--- src/rtl/serial_add_ctrl.sv ---
// Bit-serial WIDTH-bit adder: one full-adder cell reused LSB-first, one bit per clock.
// Latency: accept edge to done pulse is WIDTH+1 cycles; one operation per WIDTH+2 cycles.
// Backpressure: start is sampled only while idle; requests during an operation are dropped, not queued.
//
// Build option: define SERIAL_ADD_SUB_EN to add the 'sub' port (two's-complement subtract).
//
// Ports:
//   clk    in   rising-edge clock
//   rst_n  in   asynchronous active-low reset
//   start  in   request, sampled only in IDLE
//   op_a   in   [WIDTH-1:0] augend, captured on accept
//   op_b   in   [WIDTH-1:0] addend, captured on accept
//   cin    in   initial carry, captured on accept
//   sub    in   subtract select (SERIAL_ADD_SUB_EN builds only), captured on accept
//   busy   out  operation in flight (registered)
//   done   out  one-cycle result-valid pulse (registered)
//   sum    out  [WIDTH-1:0] result, held until the next result
//   cout   out  final carry (no-borrow flag when subtracting), held with sum

module serial_add_ctrl #(
  parameter int WIDTH = 8
) (
  input  logic             clk,
  input  logic             rst_n,
  input  logic             start,
  input  logic [WIDTH-1:0] op_a,
  input  logic [WIDTH-1:0] op_b,
  input  logic             cin,
`ifdef SERIAL_ADD_SUB_EN
  input  logic             sub,
`endif
  output logic             busy,
  output logic             done,
  output logic [WIDTH-1:0] sum,
  output logic             cout
);

  // One extra counter bit so WIDTH=1 still gets a 1-bit counter and the
  // post-increment value on the last bit (WIDTH) never wraps.
  localparam int CW = $clog2(WIDTH) + 1;

  localparam logic [1:0] S_IDLE = 2'd0;
  localparam logic [1:0] S_RUN  = 2'd1;
  localparam logic [1:0] S_DONE = 2'd2;

  logic [1:0]       r_state;
  logic [WIDTH-1:0] r_a;
  logic [WIDTH-1:0] r_b;
  logic [WIDTH-1:0] r_res;
  logic             r_carry;
  logic [CW-1:0]    r_cnt;
  logic [WIDTH-1:0] r_sum;
  logic             r_cout;
  logic             r_busy;
  logic             r_done;

  logic             w_accept;
  logic             w_last;
  logic             w_fa_s;
  logic             w_fa_c;
  logic [WIDTH-1:0] w_res_shift;
  logic [WIDTH-1:0] w_b_load;
  logic             w_c_load;

  // The shared full-adder cell.
  assign w_fa_s = r_a[0] ^ r_b[0] ^ r_carry;
  assign w_fa_c = (r_a[0] & r_b[0]) | (r_a[0] & r_carry) | (r_b[0] & r_carry);

  assign w_accept = (r_state == S_IDLE) && start;
  assign w_last   = (r_cnt == CW'(WIDTH - 1));

  // New sum bit enters at the MSB; after WIDTH shifts bit 0 has reached the LSB.
  // Written as shift/or so it stays legal for WIDTH=1.
  assign w_res_shift = (r_res >> 1) | (WIDTH'(w_fa_s) << (WIDTH - 1));

`ifdef SERIAL_ADD_SUB_EN
  // a - b = a + ~b + 1; the forced carry replaces cin when subtracting.
  assign w_b_load = sub ? ~op_b : op_b;
  assign w_c_load = sub | cin;
`else
  assign w_b_load = op_b;
  assign w_c_load = cin;
`endif

  // Sequencer and datapath.
  always_ff @(posedge clk or negedge rst_n) begin
    if (!rst_n) begin
      r_state <= S_IDLE;
      r_a     <= '0;
      r_b     <= '0;
      r_res   <= '0;
      r_carry <= 1'b0;
      r_cnt   <= '0;
      r_sum   <= '0;
      r_cout  <= 1'b0;
    end else begin
      case (r_state)
        S_IDLE: begin
          if (start) begin
            r_a     <= op_a;
            r_b     <= w_b_load;
            r_carry <= w_c_load;
            r_res   <= '0;
            r_cnt   <= '0;
            r_state <= S_RUN;
          end
        end
        S_RUN: begin
          r_res   <= w_res_shift;
          r_carry <= w_fa_c;
          r_a     <= r_a >> 1;
          r_b     <= r_b >> 1;
          r_cnt   <= r_cnt + CW'(1);
          if (w_last) begin
            r_state <= S_DONE;
          end
        end
        S_DONE: begin
          // Result register and final carry are complete here; publish them
          // together so sum never shows a partially shifted value.
          r_sum   <= r_res;
          r_cout  <= r_carry;
          r_state <= S_IDLE;
        end
        default: begin
          r_state <= S_IDLE;
        end
      endcase
    end
  end

  // Registered status. done is loaded from the DONE state, so the pulse is
  // visible during the IDLE cycle that follows it; that is also the first
  // cycle in which a new start can be sampled. busy rises right after the
  // accept edge and falls together with done unless a new start is accepted.
  always_ff @(posedge clk or negedge rst_n) begin
    if (!rst_n) begin
      r_busy <= 1'b0;
      r_done <= 1'b0;
    end else begin
      r_done <= (r_state == S_DONE);
      r_busy <= w_accept || (r_state == S_RUN) || (r_state == S_DONE);
    end
  end

  assign busy = r_busy;
  assign done = r_done;
  assign sum  = r_sum;
  assign cout = r_cout;

endmodule

--- config.mk ---
export PLATFORM = asap7
export DESIGN_NAME = serial_add_ctrl
export DESIGN_NICKNAME = d
export VERILOG_FILES = /design/src/rtl/serial_add_ctrl.sv
export SDC_FILE = /design/constraint.sdc
export NUM_CORES = 1
export LEC_CHECK = 0
export BUFFER_PORTS_ARGS = -buffer_cell BUFx2_ASAP7_75t_R
export CELL_PAD_IN_SITES_DETAIL_PLACEMENT = 0
export CELL_PAD_IN_SITES_GLOBAL_PLACEMENT = 1
export CORE_AREA = 1 1 9.5 9.7
export CORNER = WC
export CTS_CLUSTER_SIZE = 12
export DETAILED_ROUTE_END_ITERATION = 10
export DIE_AREA = 0 0 10.5 10.7
export GPL_TIMING_DRIVEN = 0
export PLACE_DENSITY = 0.84
export SLEW_MARGIN = 20
export SYNTH_ARGS = -nofsm -noshare
export SYNTH_HDL_FRONTEND = slang
export SYNTH_SLANG_ARGS = --single-unit
--- constraint.sdc ---
# times in ps, capacitances in fF
create_clock -name clk -period 340 [get_ports clk]
set_input_delay 17 -clock clk [delete_from_list [all_inputs] [get_ports clk]]
set_output_delay 17 -clock clk [all_outputs]
set_load 0.5 [all_outputs]
==> results of run 1 <==
-- where the power goes --
part | total [mW] | leakage, nW | switching [mW] | internal (mW)
clock network | 0.0658 | 13.2 | 0.0347 | 0.0311
registers | 0.224 | 94.6 | 0.0379 | 0.186
logic | 0.307 | 261 | 0.137 | 0.169
total | 0.597 | 369 | 0.210 | 0.387
-- cells by family after synthesis --
kind of cell / Yosys count / share of synthesized area, %
other: 1 / 0.149
adder cells (fa/ha/maj): 1 / 0.695
flip-flops: 42 / 54.2
AND/OR/NAND/NOR: 39 / 11.9
XOR/XNOR: 1 / 0.546
AO/OA/AOI/OAI: 59 / 23.1
buffers and inverters: 47 / 9.43
-- timing repair --
| action | CTS | global route |
|---|---|---|
| setup buffers | 7 | 0 |
| gates cloned | 2 | 0 |
| endpoints found under the setup margin | 21 | 22 |
| pin swaps | 8 | 1 |
| endpoints found under the hold margin | 57 | 0 |
| hold buffers | 18 | 0 |
-- layer usage --
| metal | global-route usage, % | vias up | share of wire, % | routed length (um) |
|---|---|---|---|---|
| M1 | - | 796 | - | - |
| M2 | 12.0 | 1145 | 38 | 191 |
| M3 | 11.8 | 97 | 50 | 254 |
| M4 | 2.06 | 25 | 8.3 | 42 |
| M5 | 1.76 | 0 | 3.4 | 17 |
| M6 | 0 | 0 | 0 | 0 |
| M7 | 0 | - | 0 | 0 |
-- final cells by class --
type                            instances  area (um2)
Tap cell                               62        1.81
Clock buffer                            7       0.773
Multi-Input combinational cell        101        10.9
Timing Repair Buffer                   56        4.48
Sequential cell                        42        15.9
Tie cell                               42        1.84
Fill cell                             398        31.9
Buffer                                 10        1.25
Inverter                               36        1.68
-- layout by cell type (no fill, tap or decap) --
cell type and instances:
OAI21x1 1, XNOR2x2 1, AND2x2 2, AND2x4 1, INVx6 1, OR2x2 1, OA211x2 14, BUFx6f 12
AO21x1 7, NOR2x2 1, NOR2x1 3, OR3x1 16, BUFx2 56, FAx1 1, TIEHIx1 42, BUFx3 3
AO32x1 1, AND5x1 1, AOI21x1 14, OAI22x1 9, INVx1 34, OA21x2 13, BUFx10 2, INVx3 1
DFFASRHQNx1 42, NAND2x2 1, AO22x1 1, NAND2x1 8, AND3x1 5
-- flip-flops by register name, indices dropped and copies added (netlist names) --
| signal | count |
|---|---|
| r_carry | 1 |
| cout | 1 |
| r_a | 8 |
| busy | 1 |
| r_res | 8 |
| r_b | 8 |
| r_cnt | 4 |
| r_state | 2 |
| done | 1 |
| sum | 8 |
-- per-stage QoR --
step	setup WS (ps)	utilization (%)	total power, mW
after floorplan	2.87	-	0.465
after global placement	-23.8	49.9	0.506
after detailed placement	-27.1	49.9	0.510
after CTS	-10.3	54.5	0.596
after global routing	-20.7	54.8	0.619
final	-12.9	54.8	0.597
-- worst paths after layout --
path / startpoint / end / cells after the start
min in group clk: op_a[7] / r_a[7] / 4
min: rst_n / r_b[6] / 4
max reg2reg: r_state[1] / r_b[6] / 6
min reg2reg: r_a[6] / r_a[6] / 1
max in group asynchronous: rst_n / r_a[0] / 4
max: r_state[1] / r_b[6] / 6
-- worst max-delay path, stage by stage, from the launching register on --
cell and delay, ps:
DFFASRHQNx1 110, BUFx3 43, BUFx6f 27, OA21x2 36, BUFx6f 35, OA211x2 54
AOI21x1 19
==> impl_metrics.csv, run 1 <==
group,metric,value,unit
job,maxCapViolCount,0,
floorplan,num_io_pins,31,
finish,fin_cells,356,
grt,grt_pass1_vias,2002,
finish,drive_gt1_share,37.1,%
timing,worst_pin_slew,127,ps
power_and_ir_drop,power.density,15500,nW/um2
timing,grt_setup_unrepaired,"yes",
synthesis,yosysMostFrequentCell,"DFFASRHQNx1",
cts,worstSkewPairLatency,79,ps
synthesis,ys_seq_elements,42,
routing,wirelength,505,um
floorplan,rows,31,
timing,slew_headroom,60.4,%
finish,design_area,38.6,um2
cts,cts_sinks,42,
synthesis,synthDistinctLibCells,26,
synthesis,ys_top_cells_by_count,"42 x DFFASRHQNx1, 35 x INVx1, 16 x OR3x1",
critical_path,r2r_slack,-13,ps
run_status,status,"finished, violations left",
grt,grtUsageTotal,5.67,%
routing,drt-initial-drc-count,88,
placed_design,io_buffers,30,
cts,cts-root-buf,"BUFx2",
finish,diodes,0,
floorplan,start_util,41.7,%
run_status,failed_checks,"hold timing, setup timing",
grt,grt-ovfl-total,0,
power_and_ir_drop,p_leak,369,nW
grt,grt_pass1_wl,832,um
cts,htreeDepth,2,
floorplan,die_w,10.5,um
placed_design,routabilityCongestion,0.520,
cts,cts_tree,"done",
placed_design,dp_cells,323,
routing,vias_per_cell,5.79,
finish,syn2layout_area_growth,31.4,%
routing,firstDrtPassIters,2,
critical_path,crit_arrival,404,ps
timing,maxSlewViolCount,0,
timing,min_period,353,ps
synthesis,syn-cell-area,29.4,um2
timing,fin_skew,9.00,ps
timing,fin_ws,-12.9,ps
synthesis,synthFlopType,"DFFASRHQNx1",
critical_path,crit_type,"reg2reg",
grt,grt_max_degree,43,
finish,final_nets,315,
synthesis,yosysWarnings,1,
timing,min_period_over_period,104,%
critical_path,required,391,ps
timing,clock.fmax,2830,MHz
synthesis,synth.area.top_cells,"DFFASRHQNx1 54%, AOI21x1 5.6%, OA211x2 5.6%",
critical_path,cp_max_fo,5,
floorplan,die_height,10.7,um
synthesis,syn_inst,190,
routing,postRouteAntennaNets,0,
synthesis,ys_async_sr_fraction,100,%
synthesis,netlist.area_leader.share,54.2,%
synthesis,syn_avg_cell_area,0.155,um2
power_and_ir_drop,vdd_drop_max,3.50,mV
routing,wl_per_cell,1.42,um
routing,route.detailed.drc,0,
critical_path,critical_path.endpoint_type,"flop",
cts,numCtsBuffers,5,
placed_design,placed_cell_area,35.2,um2
floorplan,coreArea,70.5,um2
critical_path,startpoint_type,"flop",
synthesis,yosysSeqAreaShare,54.2,%
synthesis,synth_area_leader_cell,"DFFASRHQNx1",
timing,setup_viol,15,
timing,final.setup.tns,-105,ps
timing,hold_slack,-2.12,ps
cts,clockBufferDepth,2,
floorplan,die-area,112,um2
placed_design,dp_hpwl,359,um
cts,clkTransAtPathRegs,55,ps
min_path,min_path_type,"in2async",
routing,vias,2063,
timing,hold_viol,3,
Power figures use the tool's default switching activity.
==> inputs of run 2 (changes only) <==
- CORE_AREA: 1 1 9.5 9.7 -> 1 1 11 11.2
- DIE_AREA: 0 0 10.5 10.7 -> 0 0 12 12.2
- PLACE_DENSITY: 0.84 -> 0.66
==> impl_metrics.csv, run 2 (synthesized netlist as in run 1, its figures left out) <==
group,metric,value,unit
floorplan,die-area,146,um2
timing,fin_ws,1.69,ps
floorplan,die_w,12,um
cts,worstSkewPairLatency,82,ps
timing,hold_viol,0,
critical_path,cp_max_fo,5,
routing,wl_m4,45,um
finish,final_common_cell,"BUFx2",
critical_path,crit_type,"reg2reg",
timing,grt_setup_unrepaired,"yes",
finish,design_area,39.1,um2
critical_path,r2r-end,"r_b[6]",
finish,fin_cells,376,
finish,multi_input_area,10.7,um2
routing,wl_per_cell,1.43,um
cts,cts_tree,"done",
timing,hold_slack,6.90,ps
finish,regArea,15.9,um2
floorplan,start_util,29.6,%
finish,diodes,0,
cts,cts-root-buf,"BUFx2",
cts,numCtsBuffers,5,
cts,htreeDepth,2,
critical_path,endpoint,"r_b[6]",
cts,clockBufferDepth,2,
grt,grt_pass1_vias,1923,
placed_design,io_buffers,30,
timing,min_period_over_period,99.5,%
cts,cts_sinks,42,
routing,m2_length,222,um
timing,worst_pin_slew,127,ps
timing,slew_headroom,60.2,%
timing,maxSlewViolCount,0,
placed_design,dp_cells,335,
finish,layout_common_cells,"62 x BUFx2, 42 x DFFASRHQNx1, 42 x TIEHIx1",
routing,wl_m3,262,um
timing,setup_viol,0,
routing,firstDrtPassIters,3,
timing,clock.fmax,2960,MHz
floorplan,rows,37,
grt,grtUsageTotal,4.54,%
cts,clkTransAtPathRegs,62,ps
critical_path,timing.rr.start,"r_state[1]",
power_and_ir_drop,power.density,15100,nW/um2
power_and_ir_drop,power,591,uW
routing,postRouteAntennaNets,0,
finish,fill_cells,508,
critical_path,required,394,ps
finish,drive_gt1_share,38.4,%
grt,grt_max_degree,43,
routing,vias_per_cell,5.41,
finish,syn2layout_area_growth,33.2,%
power_and_ir_drop,p_leak,371,nW
power_and_ir_drop,vdd_drop_max,3.65,mV
grt,grt_pass1_wl,874,um
routing,wirelength,539,um
routing,drt-initial-drc-count,46,
placed_design,dp_hpwl,366,um
routing,vias,2035,
floorplan,num_io_pins,31,
critical_path,critical_path.endpoint_type,"flop",
critical_path,startpoint_type,"flop",
job,maxCapViolCount,0,
critical_path,startpoint,"r_state[1]",
routing,route.detailed.drc,0,
placed_design,placed_cell_area,35.5,um2
grt,grt-ovfl-total,0,
timing,fin_skew,8.59,ps
critical_path,crit_arrival,392,ps
placed_design,pre_cts_ws,-24.4,ps
floorplan,coreArea,99.3,um2
min_path,min_path_type,"in2reg",
critical_path,worstRegToRegCells,6,
floorplan,die_height,12.2,um
critical_path,r2r_slack,2,ps
finish,final_nets,322,
timing,min_period,338,ps
run_status,status,"completed",
placed_design,routabilityCongestion,0.514,
==> run 2: final cells by class <==
cell class,instances,area share (%)
plain buffers,10,3.32
clock buffers,6,1.38
clock inverters,2,0.373
inverters,36,4.32
multi-input cells,100,27.3
flip-flops and latches,42,40.7
well taps,74,5.51
tie cells,42,4.69
repair buffers,64,12.4
==> run 2: report_power, final <==
group          internal [mW]  switching [mW]  leakage, nW
clock                 0.0217          0.0381         10.1
sequential             0.186          0.0363         94.6
combinational          0.171           0.138          266
total                  0.379           0.212          371
==> run 2: worst min-delay path by stage <==
stage | start | endpoint | slack, ps | depth (start not counted)
2_1_floorplan | rst_n | busy | -11 | 0
3_3_place_gp | op_a[1] | r_a[1] | 81 | 4
6_report | op_a[1] | r_a[1] | 7 | 5
4_1_cts | op_a[1] | r_a[1] | 5 | 5
3_5_place_dp | rst_n | sum[1] | 61 | 1
5_1_grt | op_a[3] | r_a[3] | 3 | 4
==> run 2: metrics by stage <==
stage	utilization (%)	setup TNS, ps
after floorplan	-	0
after global placement	35.8	-396
after detailed placement	35.8	-404
after CTS	39.0	0
after global routing	39.4	-55.4
final	39.4	0
==> run 2: per-layer routing <==
layer | part of all wire [%] | GRT usage (%) | vias to the layer above
M1 | - | - | 808
M2 | 41 | 10.4 | 1115
M3 | 49 | 9.07 | 99
M4 | 8.3 | 1.79 | 13
M5 | 1.5 | 0.871 | 0
M6 | 0 | 0 | 0
M7 | 0 | 0 | -
==> run 2: worst max-delay path, stage by stage, from the launching register on <==
cell and delay [ps]:
DFFASRHQNx1 105, BUFx3 39, INVx4 15, BUFx3 30
OR3x1 45, OA211x2 56, AOI21x1 19
==> run 2: what timing repair did <==
action / CTS / global route
gates cloned: 0 / 1
pin swaps: 2 / 1
hold buffers: 19 / 0
hold endpoints to repair: 57 / 0
endpoints found under the setup margin: 28 / 16
setup buffers: 10 / 4
==> inputs of run 3 (changes only) <==
- ABC_AREA: default -> 1
- CORE_AREA: 1 1 11 11.2 -> 1 1 11.8 12
- DIE_AREA: 0 0 12 12.2 -> 0 0 12.8 13
==> impl_metrics.csv, run 3 <==
group,metric,value,unit
run_status,status,"finished, violations left",
run_status,failed_checks,"hold timing",
grt,grtUsageTotal,4.36,%
floorplan,die-area,166,um2
finish,final_common_cell,"BUFx2",
synthesis,ys_top_cells_by_count,"49 x INVx1, 42 x DFFASRHQNx1, 40 x NAND2x1",
finish,layout_common_cells,"61 x BUFx2, 48 x INVx1, 42 x DFFASRHQNx1, 42 x TIEHIx1, 40 x NAND2x1",
timing,maxSlewViolCount,0,
critical_path,required,387,ps
routing,route.detailed.drc,0,
synthesis,yosysSeqAreaShare,46.8,%
grt,grt_max_degree,43,
synthesis,syn_avg_cell_area,0.143,um2
critical_path,crit_type,"reg2reg",
grt,grt_pass1_wl,931,um
cts,clockBufferDepth,2,
synthesis,ys_async_sr_fraction,100,%
finish,diodes,0,
min_path,min_path_type,"in2async",
placed_design,routabilityCongestion,0.510,
synthesis,syn-cell-area,34.0,um2
cts,cts-root-buf,"BUFx4",
finish,syn2layout_area_growth,29.7,%
timing,min_period_over_period,98.7,%
critical_path,cp_max_fo,10,
timing,slew_headroom,65.2,%
critical_path,crit_arrival,382,ps
synthesis,synth.area.top_cells,"DFFASRHQNx1 47%, NAND2x1 10%, NOR2x1 7.2%",
timing,grt_setup_unrepaired,"yes",
floorplan,num_io_pins,31,
finish,fin_util,38.0,%
timing,hold_viol,3,
floorplan,die_w,12.8,um
job,maxCapViolCount,0,
critical_path,critical_path.endpoint_type,"flop",
finish,drive_gt1_share,26.7,%
placed_design,dp_hpwl,383,um
routing,vias,2165,
cts,cts_tree,"done",
routing,postRouteAntennaNets,0,
synthesis,yosysWarnings,1,
synthesis,yosysMostFrequentCell,"INVx1",
timing,final.setup.tns,0,ps
floorplan,die_height,13,um
power_and_ir_drop,power.density,12500,nW/um2
timing,hold_slack,-1.95,ps
finish,fin_cells,432,
placed_design,io_buffers,30,
timing,fin_skew,5.14,ps
cts,clkTransAtPathRegs,38,ps
timing,min_period,336,ps
grt,grt_pass1_vias,2039,
cts,htreeDepth,2,
synthesis,syn_inst,238,
synthesis,synthDistinctLibCells,24,
synthesis,synthFlopType,"DFFASRHQNx1",
timing,clock.fmax,2980,MHz
finish,final_nets,372,
routing,wirelength,561,um
routing,drt-initial-drc-count,17,
routing,wl_per_cell,1.30,um
timing,setup_viol,0,
cts,cts_sinks,42,
floorplan,start_util,29.3,%
synthesis,netlist.area_leader.share,46.8,%
synthesis,ys_seq_elements,42,
power_and_ir_drop,vdd_drop_max,4.30,mV
floorplan,coreArea,116,um2
synthesis,synth_area_leader_cell,"DFFASRHQNx1",
placed_design,dp_cells,389,
cts,numCtsBuffers,5,
timing,worst_pin_slew,111,ps
grt,grt-ovfl-total,0,
routing,firstDrtPassIters,2,
routing,vias_per_cell,5.01,
cts,worstSkewPairLatency,81,ps
critical_path,startpoint_type,"flop",
floorplan,rows,40,
power_and_ir_drop,p_leak,455,nW
-- run 3: timing repair --
item	4_1_cts	5_1_grt
gates cloned	0	2
endpoints found under the setup margin	20	24
endpoints found under the hold margin	59	0
hold buffers	22	0
pin swaps	1	1
setup buffers	1	10
-- run 3: critical path, stage by stage (launching register included) --
cell         delay (ps)
DFFASRHQNx1         117
BUFx12               56
OA21x2               33
BUFx12f              32
BUFx6f               36
OAI22x1              22
-- run 3: cells by family after synthesis --
logic type      share of synthesized area, %
xor+xnor                               0.471
compound gates                          18.9
buf+inv                                 13.3
simple gates                            19.8
other cells                            0.128
flops                                   46.8
fa+ha+maj                              0.600
-- run 3: stage by stage --
stage	instance area, um2	setup slack [ps]	total power [mW]
6_report	44.1	4.50	0.551
5_1_grt	44.1	-2.21	0.577
4_1_cts	43.1	1.26	0.539
3_5_place_dp	40.4	-10.4	0.459
3_3_place_gp	40.4	-10.5	0.456
2_1_floorplan	35.8	13.1	0.420
-- run 3: final timing paths --
kind                            endpoint  depth (start not counted)  slack, ps       start
max in group asynchronous         sum[4]                          4        298       rst_n
min in group clk                  r_b[4]                          6          7     op_b[4]
worst min register to register  r_res[0]                          1         86    r_res[0]
worst max register to register  r_res[3]                          5          4  r_state[1]
worst max-delay path            r_res[3]                          5          4  r_state[1]
worst min-delay path              sum[5]                          4         -2       rst_n
-- run 3: layer usage --
| metal | part of all wire [%] | GRT usage, % | routed length (um) | vias up |
|---|---|---|---|---|
| M2 | 41 | 10.2 | 231 | 1175 |
| M7 | 0 | 0 | 0 | - |
| M3 | 48 | 8.29 | 269 | 79 |
| M5 | 1.8 | 1.00 | 10 | 0 |
| M6 | 0 | 0 | 0 | 0 |
| M1 | - | - | - | 900 |
| M4 | 8.7 | 1.87 | 49 | 11 |
-- run 3: layout make-up --
class / instances / area, um2
well taps: 80 / 2.33
flip-flops and latches: 42 / 15.9
clock buffers: 7 / 0.889
inverters: 51 / 2.38
multi-input cells: 133 / 13.5
plain buffers: 11 / 2.14
tie cells: 42 / 1.84
fillers: 604 / 71.9
clock inverters: 1 / 0.0875
repair buffers: 65 / 5.02
-- run 3: power by group --
group	switching (mW)	internal, mW
sequential	0.0331	0.164
combinational	0.146	0.130
clock	0.0373	0.0393
total	0.217	0.334
